==> config.mk <==
export PLATFORM = asap7
export DESIGN_NAME = vl_snapshot_dispatcher
export DESIGN_NICKNAME = d
export VERILOG_FILES = /design/src/rtl/vl_snapshot_dispatcher.sv
export SDC_FILE = /design/constraint.sdc
export NUM_CORES = 1
export LEC_CHECK = 0
export BUFFER_PORTS_ARGS = -buffer_cell BUFx2_ASAP7_75t_R
export CAP_MARGIN = 20
export CORE_UTILIZATION = 50
export CORNER = TC
export DETAILED_ROUTE_END_ITERATION = 8
export PLACE_DENSITY = 0.84
export SLEW_MARGIN = 10
export SYNTH_ARGS = -nofsm -noshare
export SYNTH_HDL_FRONTEND = slang
export SYNTH_SLANG_ARGS = --single-unit
==> constraint.sdc <==
# times in ps, capacitances in fF
create_clock -name clk_i -period 1270 [get_ports clk_i]
set_input_delay 254 -clock clk_i [delete_from_list [all_inputs] [get_ports clk_i]]
set_output_delay 254 -clock clk_i [all_outputs]
set_load 1 [all_outputs]
==> src/rtl/vl_snapshot_dispatcher.sv <==
// vset{i}vl{i} decoder plus in-order vl/vtype snapshot queues feeding the GLSU load and store paths.
// Optional macro VL_CLUSTER_ROUNDUP_EN: round a non-clamped AVL up to a multiple of NrClusters*NrLanes.
// vtype on all ports is {vill, vma, vta, vsew[2:0], vlmul[2:0]}; the request arrives as flat valid/insn/rs1/rs2.

module vl_snapshot_fifo #(
  parameter int unsigned Depth = 4,
  parameter int unsigned Width = 8
) (
  input  logic             clk_i,
  input  logic             rst_ni,
  input  logic             push_i,
  input  logic             ack_i,
  input  logic [Width-1:0] data_i,
  output logic [Width-1:0] data_o,
  output logic             valid_o,
  output logic             full_o
);
  localparam int unsigned PtrW = (Depth > 1) ? $clog2(Depth) : 1;
  localparam int unsigned CntW = $clog2(Depth + 1);

  logic [Width-1:0] mem_q [Depth];
  logic [Width-1:0] mem_d [Depth];
  logic [PtrW-1:0]  wr_ptr_q, wr_ptr_d, rd_ptr_q, rd_ptr_d;
  logic [CntW-1:0]  cnt_q, cnt_d;
  logic             full_q, full_d;
  logic             pop;

  // Pointers wrap at Depth, which need not be a power of two.
  function automatic logic [PtrW-1:0] ptr_inc(input logic [PtrW-1:0] p);
    return (p == PtrW'(Depth - 1)) ? '0 : p + PtrW'(1);
  endfunction

  always_comb begin
    pop      = ack_i && (cnt_q != '0);
    mem_d    = mem_q;
    wr_ptr_d = wr_ptr_q;
    rd_ptr_d = rd_ptr_q;
    cnt_d    = cnt_q;
    if (push_i) begin
      mem_d[wr_ptr_q] = data_i;
      wr_ptr_d        = ptr_inc(wr_ptr_q);
    end
    if (pop) rd_ptr_d = ptr_inc(rd_ptr_q);
    case ({push_i, pop})
      2'b10:   cnt_d = cnt_q + CntW'(1);
      2'b01:   cnt_d = cnt_q - CntW'(1);
      default: cnt_d = cnt_q;
    endcase
    full_d = (cnt_d == CntW'(Depth));
  end

  always_ff @(posedge clk_i or negedge rst_ni) begin
    if (!rst_ni) begin
      for (int i = 0; i < int'(Depth); i++) mem_q[i] <= '0;
      wr_ptr_q <= '0;
      rd_ptr_q <= '0;
      cnt_q    <= '0;
      full_q   <= 1'b0;
    end else begin
      mem_q    <= mem_d;
      wr_ptr_q <= wr_ptr_d;
      rd_ptr_q <= rd_ptr_d;
      cnt_q    <= cnt_d;
      full_q   <= full_d;
    end
  end

  assign data_o  = mem_q[rd_ptr_q];
  assign valid_o = (cnt_q != '0);
  assign full_o  = full_q;

`ifndef SYNTHESIS
  ack_on_empty: assert property (@(posedge clk_i) disable iff (!rst_ni) ack_i |-> (cnt_q != '0))
    else $warning("addrgen ack with empty snapshot queue ignored");
`endif
endmodule

module vl_snapshot_dispatcher #(
  parameter int unsigned NrLanes      = 4,
  parameter int unsigned NrClusters   = 4,
  parameter int unsigned LdQueueDepth = 4,
  parameter int unsigned StQueueDepth = 4,
  parameter int unsigned VLENB        = 128,
  parameter int unsigned ELENB        = 8,
  parameter int unsigned VlWidth      = $clog2(VLENB * NrClusters * 8 + 1)
) (
  input  logic               clk_i,
  input  logic               rst_ni,
  input  logic               acc_req_valid_i,
  input  logic [31:0]        acc_req_insn_i,
  input  logic [63:0]        acc_req_rs1_i,
  input  logic [63:0]        acc_req_rs2_i,
  output logic               acc_req_ready_o,
  input  logic               ar_addrgen_ack_i,
  input  logic               aw_addrgen_ack_i,
  output logic [VlWidth-1:0] vl_ld_o,
  output logic [8:0]         vtype_ld_o,
  output logic               ld_valid_o,
  output logic [VlWidth-1:0] vl_st_o,
  output logic [8:0]         vtype_st_o,
  output logic               st_valid_o,
  output logic [VlWidth-1:0] vl_o,
  output logic [8:0]         vtype_o
);
  localparam int unsigned ElenLog = $clog2(ELENB);
  localparam logic [6:0]  OpcodeLoadFp  = 7'b0000111;
  localparam logic [6:0]  OpcodeStoreFp = 7'b0100111;
  localparam logic [6:0]  OpcodeVec     = 7'b1010111;
  localparam logic [8:0]  VtypeVill     = 9'h100;
  localparam int unsigned SnapW = VlWidth + 9;

  logic [VlWidth-1:0] vl_q, vl_d;
  logic [8:0]         vtype_q, vtype_d;

  logic [6:0]         opcode;
  logic [4:0]         rs1_idx, rd_idx;
  logic               is_ld, is_st, is_cfg, is_vli, is_ivli, is_vl, req_hs;
  logic [7:0]         new_vt;
  logic [2:0]         vsew, vlmul;
  int                 lmul_s;
  logic               illegal, rs1_hi;
  logic [VlWidth-1:0] base, vlmax, avl, uimm, avl_vl;
  logic               ld_full, st_full;
  logic [SnapW-1:0]   ld_head, st_head;
  logic               unused_bits;

  assign opcode  = acc_req_insn_i[6:0];
  assign rd_idx  = acc_req_insn_i[11:7];
  assign rs1_idx = acc_req_insn_i[19:15];
  assign is_ld   = (opcode == OpcodeLoadFp);
  assign is_st   = (opcode == OpcodeStoreFp);
  assign is_cfg  = (opcode == OpcodeVec) && (acc_req_insn_i[14:12] == 3'b111);
  assign is_vli  = !acc_req_insn_i[31];
  assign is_ivli = (acc_req_insn_i[31:30] == 2'b11);
  assign is_vl   = (acc_req_insn_i[31:25] == 7'b1000000);

  // Ready looks only at registered full so an ack never combinationally reaches the CPU handshake.
  assign acc_req_ready_o = is_ld ? !ld_full : (is_st ? !st_full : 1'b1);
  assign req_hs          = acc_req_valid_i && acc_req_ready_o;

  always_comb begin
    new_vt  = is_vl ? acc_req_rs2_i[7:0] : acc_req_insn_i[27:20];
    vsew    = new_vt[5:3];
    vlmul   = new_vt[2:0];
    lmul_s  = int'($signed(vlmul));
    illegal = (vsew > 3'(ElenLog)) || (vlmul == 3'b100) || ((int'(ElenLog) + lmul_s) < int'(vsew));
    base    = VlWidth'(VLENB * NrClusters) >> vsew;
    vlmax   = vlmul[2] ? (base >> (3'd0 - vlmul)) : (base << vlmul[1:0]);
    rs1_hi  = |acc_req_rs1_i[63:VlWidth];
    avl     = acc_req_rs1_i[VlWidth-1:0];
    uimm    = VlWidth'(rs1_idx);
`ifdef VL_CLUSTER_ROUNDUP_EN
    // VLMAX is a multiple of the cluster grain, so rounding an unclamped AVL cannot exceed it.
    if ((avl % VlWidth'(NrClusters * NrLanes)) != '0)
      avl_vl = avl + VlWidth'(NrClusters * NrLanes) - (avl % VlWidth'(NrClusters * NrLanes));
    else
      avl_vl = avl;
`else
    avl_vl  = avl;
`endif
  end

  always_comb begin
    vl_d    = vl_q;
    vtype_d = vtype_q;
    if (req_hs && is_cfg && (is_vli || is_ivli || is_vl)) begin
      if (illegal) begin
        vl_d    = '0;
        vtype_d = VtypeVill;
      end else begin
        vtype_d = {1'b0, new_vt};
        if (is_ivli)                          vl_d = (uimm > vlmax) ? vlmax : uimm;
        else if (rs1_idx == '0 && rd_idx == '0) vl_d = vl_q;
        else if (rs1_idx == '0)               vl_d = vlmax;
        else if (rs1_hi || avl > vlmax)       vl_d = vlmax;
        else                                  vl_d = avl_vl;
      end
    end
  end

  always_ff @(posedge clk_i or negedge rst_ni) begin
    if (!rst_ni) begin
      vl_q    <= '0;
      vtype_q <= VtypeVill;
    end else begin
      vl_q    <= vl_d;
      vtype_q <= vtype_d;
    end
  end

  vl_snapshot_fifo #(.Depth(LdQueueDepth), .Width(SnapW)) i_ld_q (
    .clk_i   (clk_i),
    .rst_ni  (rst_ni),
    .push_i  (req_hs && is_ld),
    .ack_i   (ar_addrgen_ack_i),
    .data_i  ({vtype_q, vl_q}),
    .data_o  (ld_head),
    .valid_o (ld_valid_o),
    .full_o  (ld_full)
  );

  vl_snapshot_fifo #(.Depth(StQueueDepth), .Width(SnapW)) i_st_q (
    .clk_i   (clk_i),
    .rst_ni  (rst_ni),
    .push_i  (req_hs && is_st),
    .ack_i   (aw_addrgen_ack_i),
    .data_i  ({vtype_q, vl_q}),
    .data_o  (st_head),
    .valid_o (st_valid_o),
    .full_o  (st_full)
  );

  // An empty queue shows the architectural state so the GLSU always sees a sane vl/vtype.
  assign vl_ld_o    = ld_valid_o ? ld_head[VlWidth-1:0] : vl_q;
  assign vtype_ld_o = ld_valid_o ? ld_head[SnapW-1:VlWidth] : vtype_q;
  assign vl_st_o    = st_valid_o ? st_head[VlWidth-1:0] : vl_q;
  assign vtype_st_o = st_valid_o ? st_head[SnapW-1:VlWidth] : vtype_q;
  assign vl_o       = vl_q;
  assign vtype_o    = vtype_q;

  assign unused_bits = ^acc_req_rs2_i[63:8];
endmodule

# --- After elaboration in Yosys (flattened, before gate mapping) ---
# Cells that the tools add are included.
# Widths: inputs -> output; s select.
word_totals:
  regBits: 214
  output_inout_bits: 69
  elab_cells: 121
  in_bits: 165
op_classes:
  bitwise_logic: 4
  reduce_logical: 25
  shifts: 3
  addsub: 10
  n_eq_ne: 18
  n_lt_le_gt_ge: 10
  muxes: 33
op_table:
  columns: ["op", "n"]
  rows:
  - ["$bwmux 88", 2]
  - ["$mux 22", 6]
  - ["$mux 13", 9]
  - ["$bmux 22 s2", 2]
  - ["$demux 22 s2", 2]
  - ["$reduce_or 51->1", 1]
  - ["$mux 9", 3]
  - ["$eq 2x2->1 const B", 7]
  - ["$eq 7x7->1 const B", 2]
  - ["$gt 13x13->1", 1]
  - ["$gt 5x13->1", 1]
  - ["$shl 13x2->13", 1]
  - ["$shr 10x3->13 const A", 1]
  - ["$shr 13x3->13", 1]
  - ["$eq 3x3->1 const B", 4]
  - ["$ge 3x3->1 const B", 4]
  - ["$not 2->3", 4]
  - ["$pmux 3 s2", 2]
  - ["$logic_and 1x1->1", 11]
  - ["$logic_not 5->1", 2]
  - ["$add 2x1->2 const B", 4]
  - ["$mux 2", 4]
  - ["$mux 8", 1]
  - ["$eq 7x3->1 const B", 1]
  - ["other kinds (15)", 27]

# --- Depth between registers and ports, before layout ---
# Gate-level depths: netlist of run 1.
logic_depth:
  ltp_word: 12
  mapped_depth: 15

# --- Cells and area by module ---
# A second synthesis of run 1 with hierarchy kept.
unflattened:
  hier_cells: 1479
  area_unflattened_um2: 193.608
by_module_without_submodules:
  columns: ["mod", "area_each_um2", "cells_per_inst", "seq_area_each_um2", "n_inst"]
  rows:
  - ["vl_snapshot_fifo (i_ld_q)", 71.952, 506, 36.392, 1]
  - ["vl_snapshot_fifo (i_st_q)", 71.894, 504, 36.392, 1]
  - ["vl_snapshot_dispatcher", 49.762, 469, 7.961, 1]

# --- Least setup slack after synthesis of run 1 ---
# Ideal clock, no wire load.
synth_timing:
  kind: "input to register"
  from: "in acc_req_insn_i[25]"
  to: "reg vl_q[11] (netlist: vl_o[11])"
  slack_ps: 539.2
  arrival_time_ps: 722.2
  path_buffers: 2
  setup_ps: 8.6
  cell_stages: 14
  required_time_ps: 1261.4
  cell_sequence: "BUFx6f > OR3x1 > OR5x1 > BUFx6f > AND2x2 > OR3x1 > AO32x1 > AOI21x1 > XNOR2x2 > OR5x1 > OR4x2 > AO32x1 > OR3x1 > AO22x2"
synth_between:
  elab_chain_cells: 12
synth_lines:
  columns: ["item", "line_no", "rtl"]
  rows:
  - ["from (decl)", "90", "input logic [31:0] acc_req_insn_i,"]
  - ["$eq 7x7->1", "135", "assign is_vl = (acc_req_insn_i[31:25] == 7'b1000000);"]
  - ["$mux 8", "142", "new_vt = is_vl ? acc_req_rs2_i[7:0] : acc_req_insn_i[27:20];"]
  - ["$sub 1x3->3 or $shr 10x3->13 (tied branches)", "148, 147", null]
  - ["$shr 13x3->13 or $shl 13x2->13 (tied branches)", "148", "vlmax = vlmul[2] ? (base >> (3'd0 - vlmul)) : (base << vlmul[1:0]);"]
  - ["$mux 13", "148", null]
  - ["$gt 13x13->1", "175", "else if (rs1_hi || avl > vlmax) vl_d = vlmax;"]
  - ["$logic_or 1x1->1", "175", null]
  - ["$mux 13", "175", null]
  - ["$mux 13", "174", "else if (rs1_idx == '0) vl_d = vlmax;"]
  - ["$mux 13", "173", "else if (rs1_idx == '0 && rd_idx == '0) vl_d = vl_q;"]
  - ["$mux 13", "172", "if (is_ivli) vl_d = (uimm > vlmax) ? vlmax : uimm;"]
  - ["$mux 13", "167", "if (illegal) begin"]
  - ["to (signal assigned)", "186", "vl_q <= vl_d;"]
  - ["to (decl)", "112", "logic [VlWidth-1:0] vl_q, vl_d;"]
# Several ways; a longest one is shown, not always the timed one. The select of a mux whose other input is x is not followed.
# A chain may end at the register's enable or synchronous reset.

# --- Worst setup path in the final report of run 1 ---
layout_timing:
  from: "reg i_st_q.cnt_q[0]"
  to: "out vl_st_o[10]"
layout_between:
  elab_chain_cells: 2
layout_lines:
  columns: ["item", "line_no", "rtl"]
  rows:
  - ["from (decl)", "24", "logic [CntW-1:0] cnt_q, cnt_d;"]
  - ["from (signal assigned)", "63", "cnt_q <= cnt_d;"]
  - ["$reduce_bool 3->1", "69", "assign valid_o = (cnt_q != '0);"]
  - ["$mux 13", "216", "assign vl_st_o = st_valid_o ? st_head[VlWidth-1:0] : vl_q;"]
  - ["to (decl)", "99", "output logic [VlWidth-1:0] vl_st_o,"]
# No other way between the ends.

==> impl_metrics.prom, run 1 <==
# TYPE chip_impl_metric gauge
chip_impl_metric{name="first_global_vias",unit=""} 13239
chip_impl_metric{name="swShare",unit="%"} 35.46
chip_impl_metric{name="gp_routability_congestion",unit=""} 0.5752
chip_impl_metric{name="initialDrtViolationCount",unit=""} 289
chip_impl_metric{name="drive_above_1_share",unit="%"} 35.90
chip_impl_info{name="kind_of_end_point_of_the_critical_path",value="output port"} 1
chip_impl_metric{name="clkLatencyLatePin",unit="ps"} 95
chip_impl_metric{name="vias_per_cell",unit=""} 7.567
chip_impl_metric{name="gr-usage-m2",unit="%"} 25.87
chip_impl_info{name="globalRoute.busiestLayer",value="M2"} 1
chip_impl_metric{name="grt_util_m4",unit="%"} 2.704
chip_impl_info{name="yosys.area.top_type",value="DFFASRHQNx1"} 1
chip_impl_info{name="cell_chosen_for_the_clock_root",value="BUFx4"} 1
chip_impl_metric{name="design.die.area",unit="um^2"} 462.9
chip_impl_metric{name="synthesis.instances",unit=""} 1410
chip_impl_metric{name="clk_path_buf_depth",unit=""} 3
chip_impl_metric{name="reg2regPathDepth",unit=""} 11
chip_impl_metric{name="worst_ep_arrival_time",unit="ps"} 463
chip_impl_info{name="timing.hold.worst_endpoint",value="i_st_q.mem_q[38]"} 1
chip_impl_metric{name="first_pass_iters",unit=""} 4
chip_impl_metric{name="yosys.area.top_type_share",unit="%"} 40.81
chip_impl_info{name="rr_startpoint",value="i_st_q.cnt_q[0]"} 1
chip_impl_metric{name="grt_use_total",unit="%"} 10.96
chip_impl_metric{name="holdBufCountCts",unit=""} 0
chip_impl_metric{name="cap_violations",unit=""} 0
chip_impl_metric{name="route.vias.total",unit=""} 14355
chip_impl_metric{name="cts_post_setup_buffers_inserted",unit=""} 0
chip_impl_metric{name="syn-mean-instance-area",unit="um^2"} 0.1351
chip_impl_metric{name="tightestPinTransition",unit="ps"} 284.8
chip_impl_metric{name="worst_slew_margin_rel",unit="%"} 11.01
chip_impl_metric{name="synth-seq-area-share",unit="%"} 40.81
chip_impl_metric{name="antenna_cells_inserted",unit=""} 0
chip_impl_metric{name="worst-endpoint-required",unit="ps"} 1016
chip_impl_metric{name="postSynth.asyncResetShare",unit="%"} 100.0
chip_impl_info{name="setup_repair_after_global_routing_missed_its_margin",value="no"} 1
chip_impl_metric{name="power_frac_clock",unit="%"} 25.5
chip_impl_info{name="startpoint_class_of_the_critical_path",value="register"} 1
chip_impl_metric{name="overflow",unit=""} 0
chip_impl_metric{name="floorplan.initialDensity",unit="%"} 51.10
chip_impl_metric{name="antenna_left",unit=""} 0
chip_impl_metric{name="internal-power",unit="uW"} 385.3
chip_impl_metric{name="grt_start_max_net_pins",unit=""} 108
chip_impl_metric{name="skew",unit="ps"} 6.083
chip_impl_metric{name="cts_buffers",unit=""} 24
chip_impl_metric{name="pin_count",unit=""} 234
chip_impl_metric{name="finalMaxSlewViolations",unit=""} 0
chip_impl_metric{name="hpwl",unit="um"} 3050
chip_impl_metric{name="cts_repair_resize_count",unit=""} 0
chip_impl_info{name="tritoncts_clock_tree",value="done"} 1
chip_impl_metric{name="finalCoreUtilization",unit="%"} 58.19
chip_impl_info{name="critical_path.reg2reg.endpoint",value="i_st_q.full_o"} 1
chip_impl_metric{name="cp_max_fo",unit=""} 24
chip_impl_metric{name="combPwrFrac",unit="%"} 43.3
chip_impl_metric{name="port-buffer-count",unit=""} 174
chip_impl_info{name="final_common_cell",value="NAND2x1"} 1
chip_impl_info{name="synthFlopType",value="DFFASRHQNx1"} 1
chip_impl_metric{name="yosys_warnings",unit=""} 1
chip_impl_metric{name="detail_route.wirelength",unit="um"} 4270
chip_impl_info{name="hold_path_startpoint",value="i_st_q.mem_q[38]"} 1
chip_impl_info{name="outcome",value="finished, final reports clean"} 1
chip_impl_metric{name="p_sw",unit="uW"} 211.8
chip_impl_metric{name="die-height",unit="um"} 21.52
chip_impl_metric{name="setup-tns-final",unit="ps"} 0
chip_impl_metric{name="num-nets-final",unit=""} 1907
chip_impl_metric{name="cts.reportedPaths.clkPinSlew",unit="ps"} 16
chip_impl_metric{name="die_w",unit="um"} 21.52
chip_impl_info{name="worstSetupPathType",value="register to output port"} 1
chip_impl_metric{name="count_of_h_tree_levels_built_during_cts",unit=""} 1
chip_impl_metric{name="power_frac_seq",unit="%"} 31.2
chip_impl_metric{name="timing_hold_violations_final",unit=""} 0
chip_impl_metric{name="setup_violations",unit=""} 0
chip_impl_info{name="hold_path_class",value="register to register"} 1
chip_impl_metric{name="remaining_drc_errors",unit=""} 0
chip_impl_metric{name="timing.final.crit_share",unit="%"} 56.42
chip_impl_metric{name="syn_to_final_growth",unit="%"} 13.87
chip_impl_metric{name="global_route_wire_length_before_repair",unit="um"} 6725
chip_impl_metric{name="fmaxAchievable",unit="MHz"} 1396
chip_impl_metric{name="vdd_ir_drop_max",unit="mV"} 1.183
chip_impl_metric{name="number_of_synthesized_register_bits",unit=""} 205
chip_impl_metric{name="pwr_density_cell",unit="nW/um^2"} 2754
chip_impl_info{name="yosys-top-cells-area",value="DFFASRHQNx1 (41%), NAND2x1 (11%), OA21x2 (9.6%)"} 1
chip_impl_metric{name="netlist_area",unit="um^2"} 190.4
chip_impl_metric{name="post_drt_wl_per_cell",unit="um"} 2.251
chip_impl_metric{name="min_period",unit="ps"} 716.6
chip_impl_metric{name="min_delay_path_depth",unit=""} 2
chip_impl_metric{name="static-leakage-power",unit="uW"} 0.1785
chip_impl_metric{name="row_count",unit=""} 71
chip_impl_info{name="top_library_cells_by_usage_in_the_layout_fill_and_taps_aside",value="NAND2x1 (240), DFFASRHQNx1 (205), TIEHIx1 (205)"} 1
chip_impl_metric{name="design.core.area",unit="um^2"} 372.7
chip_impl_metric{name="synth.lib_cells_used.distinct",unit=""} 49
chip_impl_metric{name="clock_sinks",unit=""} 205
chip_impl_metric{name="worst-r2r-setup-slack",unit="ps"} 779
chip_impl_metric{name="grt_use_m3",unit="%"} 23.06
==> final cells by class <==
| cell class | count | area (um^2) |
|---|---|---|
| Multi-Input combinational cell | 962 | 99.20 |
| Inverter | 150 | 6.561 |
| Clock buffer | 40 | 5.963 |
| Clock inverter | 1 | 0.07290 |
| Sequential cell | 205 | 77.71 |
| Fill cell | 1826 | 155.8 |
| Tie cell | 208 | 9.098 |
| Timing Repair Buffer | 189 | 14.10 |
| Tap cell | 142 | 4.141 |
==> metal layers <==
metal	part of all wire (%)	routed length, um
M6	0	0
M4	14	577
M2	34	1450
M3	50	2139
M5	2.4	102
M7	0	0
==> sequential cells by signal (all words and copies together) (netlist names), 2 cells and up <==
signal,count
i_st_q.wr_ptr_q,2
i_st_q.cnt_q,3
vtype_o,8
i_ld_q.rd_ptr_q,2
vl_o,13
i_st_q.rd_ptr_q,2
i_ld_q.wr_ptr_q,2
i_ld_q.cnt_q,3
i_ld_q.mem_q,84
i_st_q.mem_q,84
==> worst max-delay path: stages, from the launching register on <==
cell,delay (ps)
DFFASRHQNx1,62
AND3x1,28
BUFx3,48
INVx1,89
OA211x2,80
AOI21x1,20
BUFx2,26
==> worst max path at each step <==
stage | endpoint | cells after the start | slack (ps) | from
after floorplan | vl_o[11] | 14 | 539 | acc_req_insn_i[25]
after global placement | vl_o[11] | 13 | 472 | acc_req_insn_i[25]
after detailed placement | vl_o[11] | 13 | 465 | acc_req_insn_i[25]
after CTS | vl_o[11] | 13 | 561 | acc_req_insn_i[25]
after global routing | vl_o[11] | 13 | 547 | acc_req_insn_i[25]
final | vl_st_o[10] | 6 | 553 | i_st_q.cnt_q[0]
==> Yosys cell counts (2+ instances only) <==
| cell | number |
|---|---|
| AND2x2 | 70 |
| AND3x1 | 28 |
| AND4x1 | 11 |
| AND5x1 | 7 |
| AO21x1 | 73 |
| AO221x1 | 5 |
| AO22x1 | 10 |
| AO31x2 | 2 |
| AO32x1 | 5 |
| AOI211x1 | 3 |
| AOI21x1 | 48 |
| AOI221x1 | 3 |
| AOI22x1 | 3 |
| BUFx2 | 87 |
| BUFx6f | 3 |
| DFFASRHQNx1 | 205 |
| FAx1 | 2 |
| INVx1 | 150 |
| MAJx2 | 3 |
| NAND2x1 | 240 |
| NAND3x1 | 4 |
| NOR2x1 | 24 |
| NOR3x1 | 5 |
| OA211x2 | 91 |
| OA21x2 | 179 |
| OA31x2 | 7 |
| OA33x2 | 2 |
| OAI21x1 | 8 |
| OAI22x1 | 3 |
| OR2x2 | 12 |
| OR3x1 | 33 |
| OR4x1 | 28 |
| OR5x1 | 17 |
| XNOR2x1 | 2 |
| XNOR2x2 | 19 |
| XOR2x2 | 5 |
==> logic make-up after synthesis <==
logic type | share of synthesized area, %
other cells | 0.04594
flops | 40.81
xor+xnor | 2.205
simple gates | 23.38
fa+ha+maj | 0.4211
buf+inv | 7.052
compound gates | 26.09
==> power by group through the flow <==
stage	Combinational, uW	Clock, uW	Sequential, uW
CTS	258	153	186
detailed placement	258	0	190
global placement	256	0	190
finish	258	152	187
floorplan	199	0	188
global route	270	159	187
==> through the flow <==
stage	power (uW)	setup WS, ps	area [um^2]	hold slack [ps]	instances
global placement	445.8	472.2	210.8	69.55	1856
CTS	597.6	560.9	216.8	69.98	1897
finish	597.2	553.4	216.8	69.79	1897
floorplan	387.2	539.2	199.4	66.57	1616
detailed placement	447.8	465.1	210.8	69.67	1856
global route	615.7	546.6	216.8	71.96	1897
(Power assumes the default switching activity.)
==> inputs of run 2 (changes only) <==
clock period = 749 ps   (was 1270 ps; I/O delays follow)
==> run 2 against run 1 <==
Clock-buffer cell count fell by 4. Register-to-register slack got worse by 520 ps. Critical path depth did not move. Critical path type unchanged. Setup slack got worse by 420 ps. Sequential power rose by 75%. Via count rose by 1.2%. Die area did not move. Total power rose by 66%. Hold slack got worse by 3.5 ps.
==> impl_metrics.prom, run 2 (synthesis results as in run 1) <==
# TYPE chip_impl_metric gauge
chip_impl_metric{name="timing_hold_violations_final",unit=""} 0
chip_impl_metric{name="vdd_ir_drop_max",unit="mV"} 1.643
chip_impl_metric{name="vias_per_cell",unit=""} 7.665
chip_impl_metric{name="cts_post_setup_buffers_inserted",unit=""} 0
chip_impl_metric{name="grt_start_max_net_pins",unit=""} 106
chip_impl_metric{name="count_of_h_tree_levels_built_during_cts",unit=""} 1
chip_impl_metric{name="n_fill_cell",unit=""} 1876
chip_impl_metric{name="port-buffer-count",unit=""} 174
chip_impl_metric{name="min_period",unit="ps"} 614.7
chip_impl_metric{name="worst_ep_arrival_time",unit="ps"} 465
chip_impl_metric{name="finalHoldWorstSlack",unit="ps"} 66.25
chip_impl_metric{name="antenna_left",unit=""} 0
chip_impl_metric{name="global_route_wire_length_before_repair",unit="um"} 6725
chip_impl_metric{name="first_global_vias",unit=""} 13146
chip_impl_metric{name="clkLatencyLatePin",unit="ps"} 96
chip_impl_metric{name="skew",unit="ps"} 7.670
chip_impl_metric{name="finalMaxSlewViolations",unit=""} 0
chip_impl_metric{name="detail_route.wirelength",unit="um"} 4267
chip_impl_metric{name="grt_use_total",unit="%"} 10.99
chip_impl_metric{name="remaining_drc_errors",unit=""} 0
chip_impl_metric{name="initialDrtViolationCount",unit=""} 356
chip_impl_metric{name="syn_to_final_growth",unit="%"} 13.90
chip_impl_metric{name="cp_max_fo",unit=""} 26
chip_impl_info{name="cell_chosen_for_the_clock_root",value="BUFx4"} 1
chip_impl_metric{name="gp_routability_congestion",unit=""} 0.5647
chip_impl_info{name="final_common_cell",value="NAND2x1"} 1
chip_impl_metric{name="num-nets-final",unit=""} 1910
chip_impl_info{name="startpoint_class_of_the_critical_path",value="register"} 1
chip_impl_metric{name="design.die.area",unit="um^2"} 462.9
chip_impl_metric{name="route.vias.total",unit=""} 14525
chip_impl_info{name="setup_repair_after_global_routing_missed_its_margin",value="no"} 1
chip_impl_info{name="worstSetupPathType",value="register to output port"} 1
chip_impl_metric{name="die_w",unit="um"} 21.52
chip_impl_metric{name="fin_total_pwr",unit="uW"} 993.4
chip_impl_info{name="critical_path.cell_chain",value="AND3x1 > BUFx3 > INVx1 > OA211x2 > AOI21x1 > BUFx2"} 1
chip_impl_metric{name="cts_buffers",unit=""} 24
chip_impl_metric{name="static-leakage-power",unit="uW"} 0.1791
chip_impl_metric{name="register_area",unit="um^2"} 77.71
chip_impl_metric{name="worst_slew_margin_rel",unit="%"} 15.53
chip_impl_metric{name="design.core.area",unit="um^2"} 372.7
chip_impl_metric{name="overflow",unit=""} 0
chip_impl_metric{name="critical_path.max_stage_delay",unit="ps"} 88
chip_impl_metric{name="drive_above_1_share",unit="%"} 35.82
chip_impl_info{name="outcome",value="finished, final reports clean"} 1
chip_impl_metric{name="fmaxAchievable",unit="MHz"} 1627
chip_impl_info{name="kind_of_end_point_of_the_critical_path",value="output port"} 1
chip_impl_metric{name="die-height",unit="um"} 21.52
chip_impl_metric{name="worst-endpoint-required",unit="ps"} 599
chip_impl_info{name="top_library_cells_by_usage_in_the_layout_fill_and_taps_aside",value="NAND2x1 (240), DFFASRHQNx1 (205), TIEHIx1 (205)"} 1
chip_impl_metric{name="holdBufCountCts",unit=""} 0
chip_impl_metric{name="row_count",unit=""} 71
chip_impl_metric{name="clock_sinks",unit=""} 205
chip_impl_metric{name="floorplan.initialDensity",unit="%"} 51.10
chip_impl_info{name="timing.critical_path.slowest_stage_cell",value="INVx1"} 1
chip_impl_metric{name="setup_violations",unit=""} 0
chip_impl_metric{name="post_drt_wl_per_cell",unit="um"} 2.252
chip_impl_metric{name="pin_count",unit=""} 234
chip_impl_metric{name="first_pass_iters",unit=""} 5
chip_impl_metric{name="tightestPinTransition",unit="ps"} 270.3
chip_impl_metric{name="cap_violations",unit=""} 0
chip_impl_metric{name="setup-tns-final",unit="ps"} 0
chip_impl_metric{name="worst-r2r-setup-slack",unit="ps"} 260
chip_impl_metric{name="antenna_cells_inserted",unit=""} 0
chip_impl_metric{name="cts_repair_resize_count",unit=""} 0
chip_impl_metric{name="clk_path_buf_depth",unit=""} 3
chip_impl_metric{name="cts.reportedPaths.clkPinSlew",unit="ps"} 15
chip_impl_metric{name="timing.final.crit_share",unit="%"} 82.07
chip_impl_info{name="tritoncts_clock_tree",value="done"} 1
chip_impl_metric{name="hpwl",unit="um"} 3085
chip_impl_metric{name="multi_input_area",unit="um^2"} 99.20
chip_impl_metric{name="pwr_density_cell",unit="nW/um^2"} 4580
chip_impl_info{name="hold_path_class",value="input pin to asynchronous set/reset pin"} 1
-- run 2: final timing paths --
check	from	to	depth (start not counted)
worst min-delay path	rst_ni	i_ld_q.mem_q[6]	1
max in group asynchronous	rst_ni	i_ld_q.mem_q[69]	3
worst min register to register	i_st_q.mem_q[41]	i_st_q.mem_q[41]	2
worst max-delay path	i_ld_q.cnt_q[0]	vl_ld_o[11]	6
worst max register to register	i_st_q.cnt_q[2]	i_st_q.full_o	11
min in group clk_i	i_st_q.mem_q[41]	i_st_q.mem_q[41]	2
-- run 2: cell type report --
class                      count  area share [%]
multi-input combinational    962           45.74
sequential                   205           35.83
timing repair buffer         192           6.863
tie                          208           4.195
inverter                     150           3.025
clock buffer                  36           2.440
tap                          142           1.909
-- run 2: power breakdown --
| group | internal (uW) | switching, uW |
|---|---|---|
| Combinational | 207 | 222 |
| Sequential | 301 | 25.8 |
| Clock | 131 | 107 |
-- run 2: metal layers --
layer / vias up / routed length [um] / share of wire (%) / global-route usage [%]
M4: 111 / 598 / 14 / 2.400
M1: 5284 / - / - / -
M5: 0 / 102 / 2.4 / 1.874
M3: 1216 / 2124 / 50 / 22.79
M2: 7914 / 1441 / 34 / 26.53
M6: 0 / 0 / 0 / 0
M7: - / 0 / 0 / 0
-- run 2: through the flow --
step,cells,utilization [%],instance area (um^2),setup slack (ps)
final,1895,58.20,216.9,134.3
after global routing,1895,58.20,216.9,114.5
after CTS,1894,58.08,216.5,133.9
after detailed placement,1858,56.66,211.2,61.92
after global placement,1858,56.66,211.2,65.29
after floorplan,1616,-,199.4,122.4
-- run 2: worst max-delay path, delay by kind of cell, from the launching register on --
family,cells,cell delay (ps)
buffers and inverters,3,161
AOI/OAI and AO/OA,2,99
DFF,1,66
and+or+nand+nor,1,29
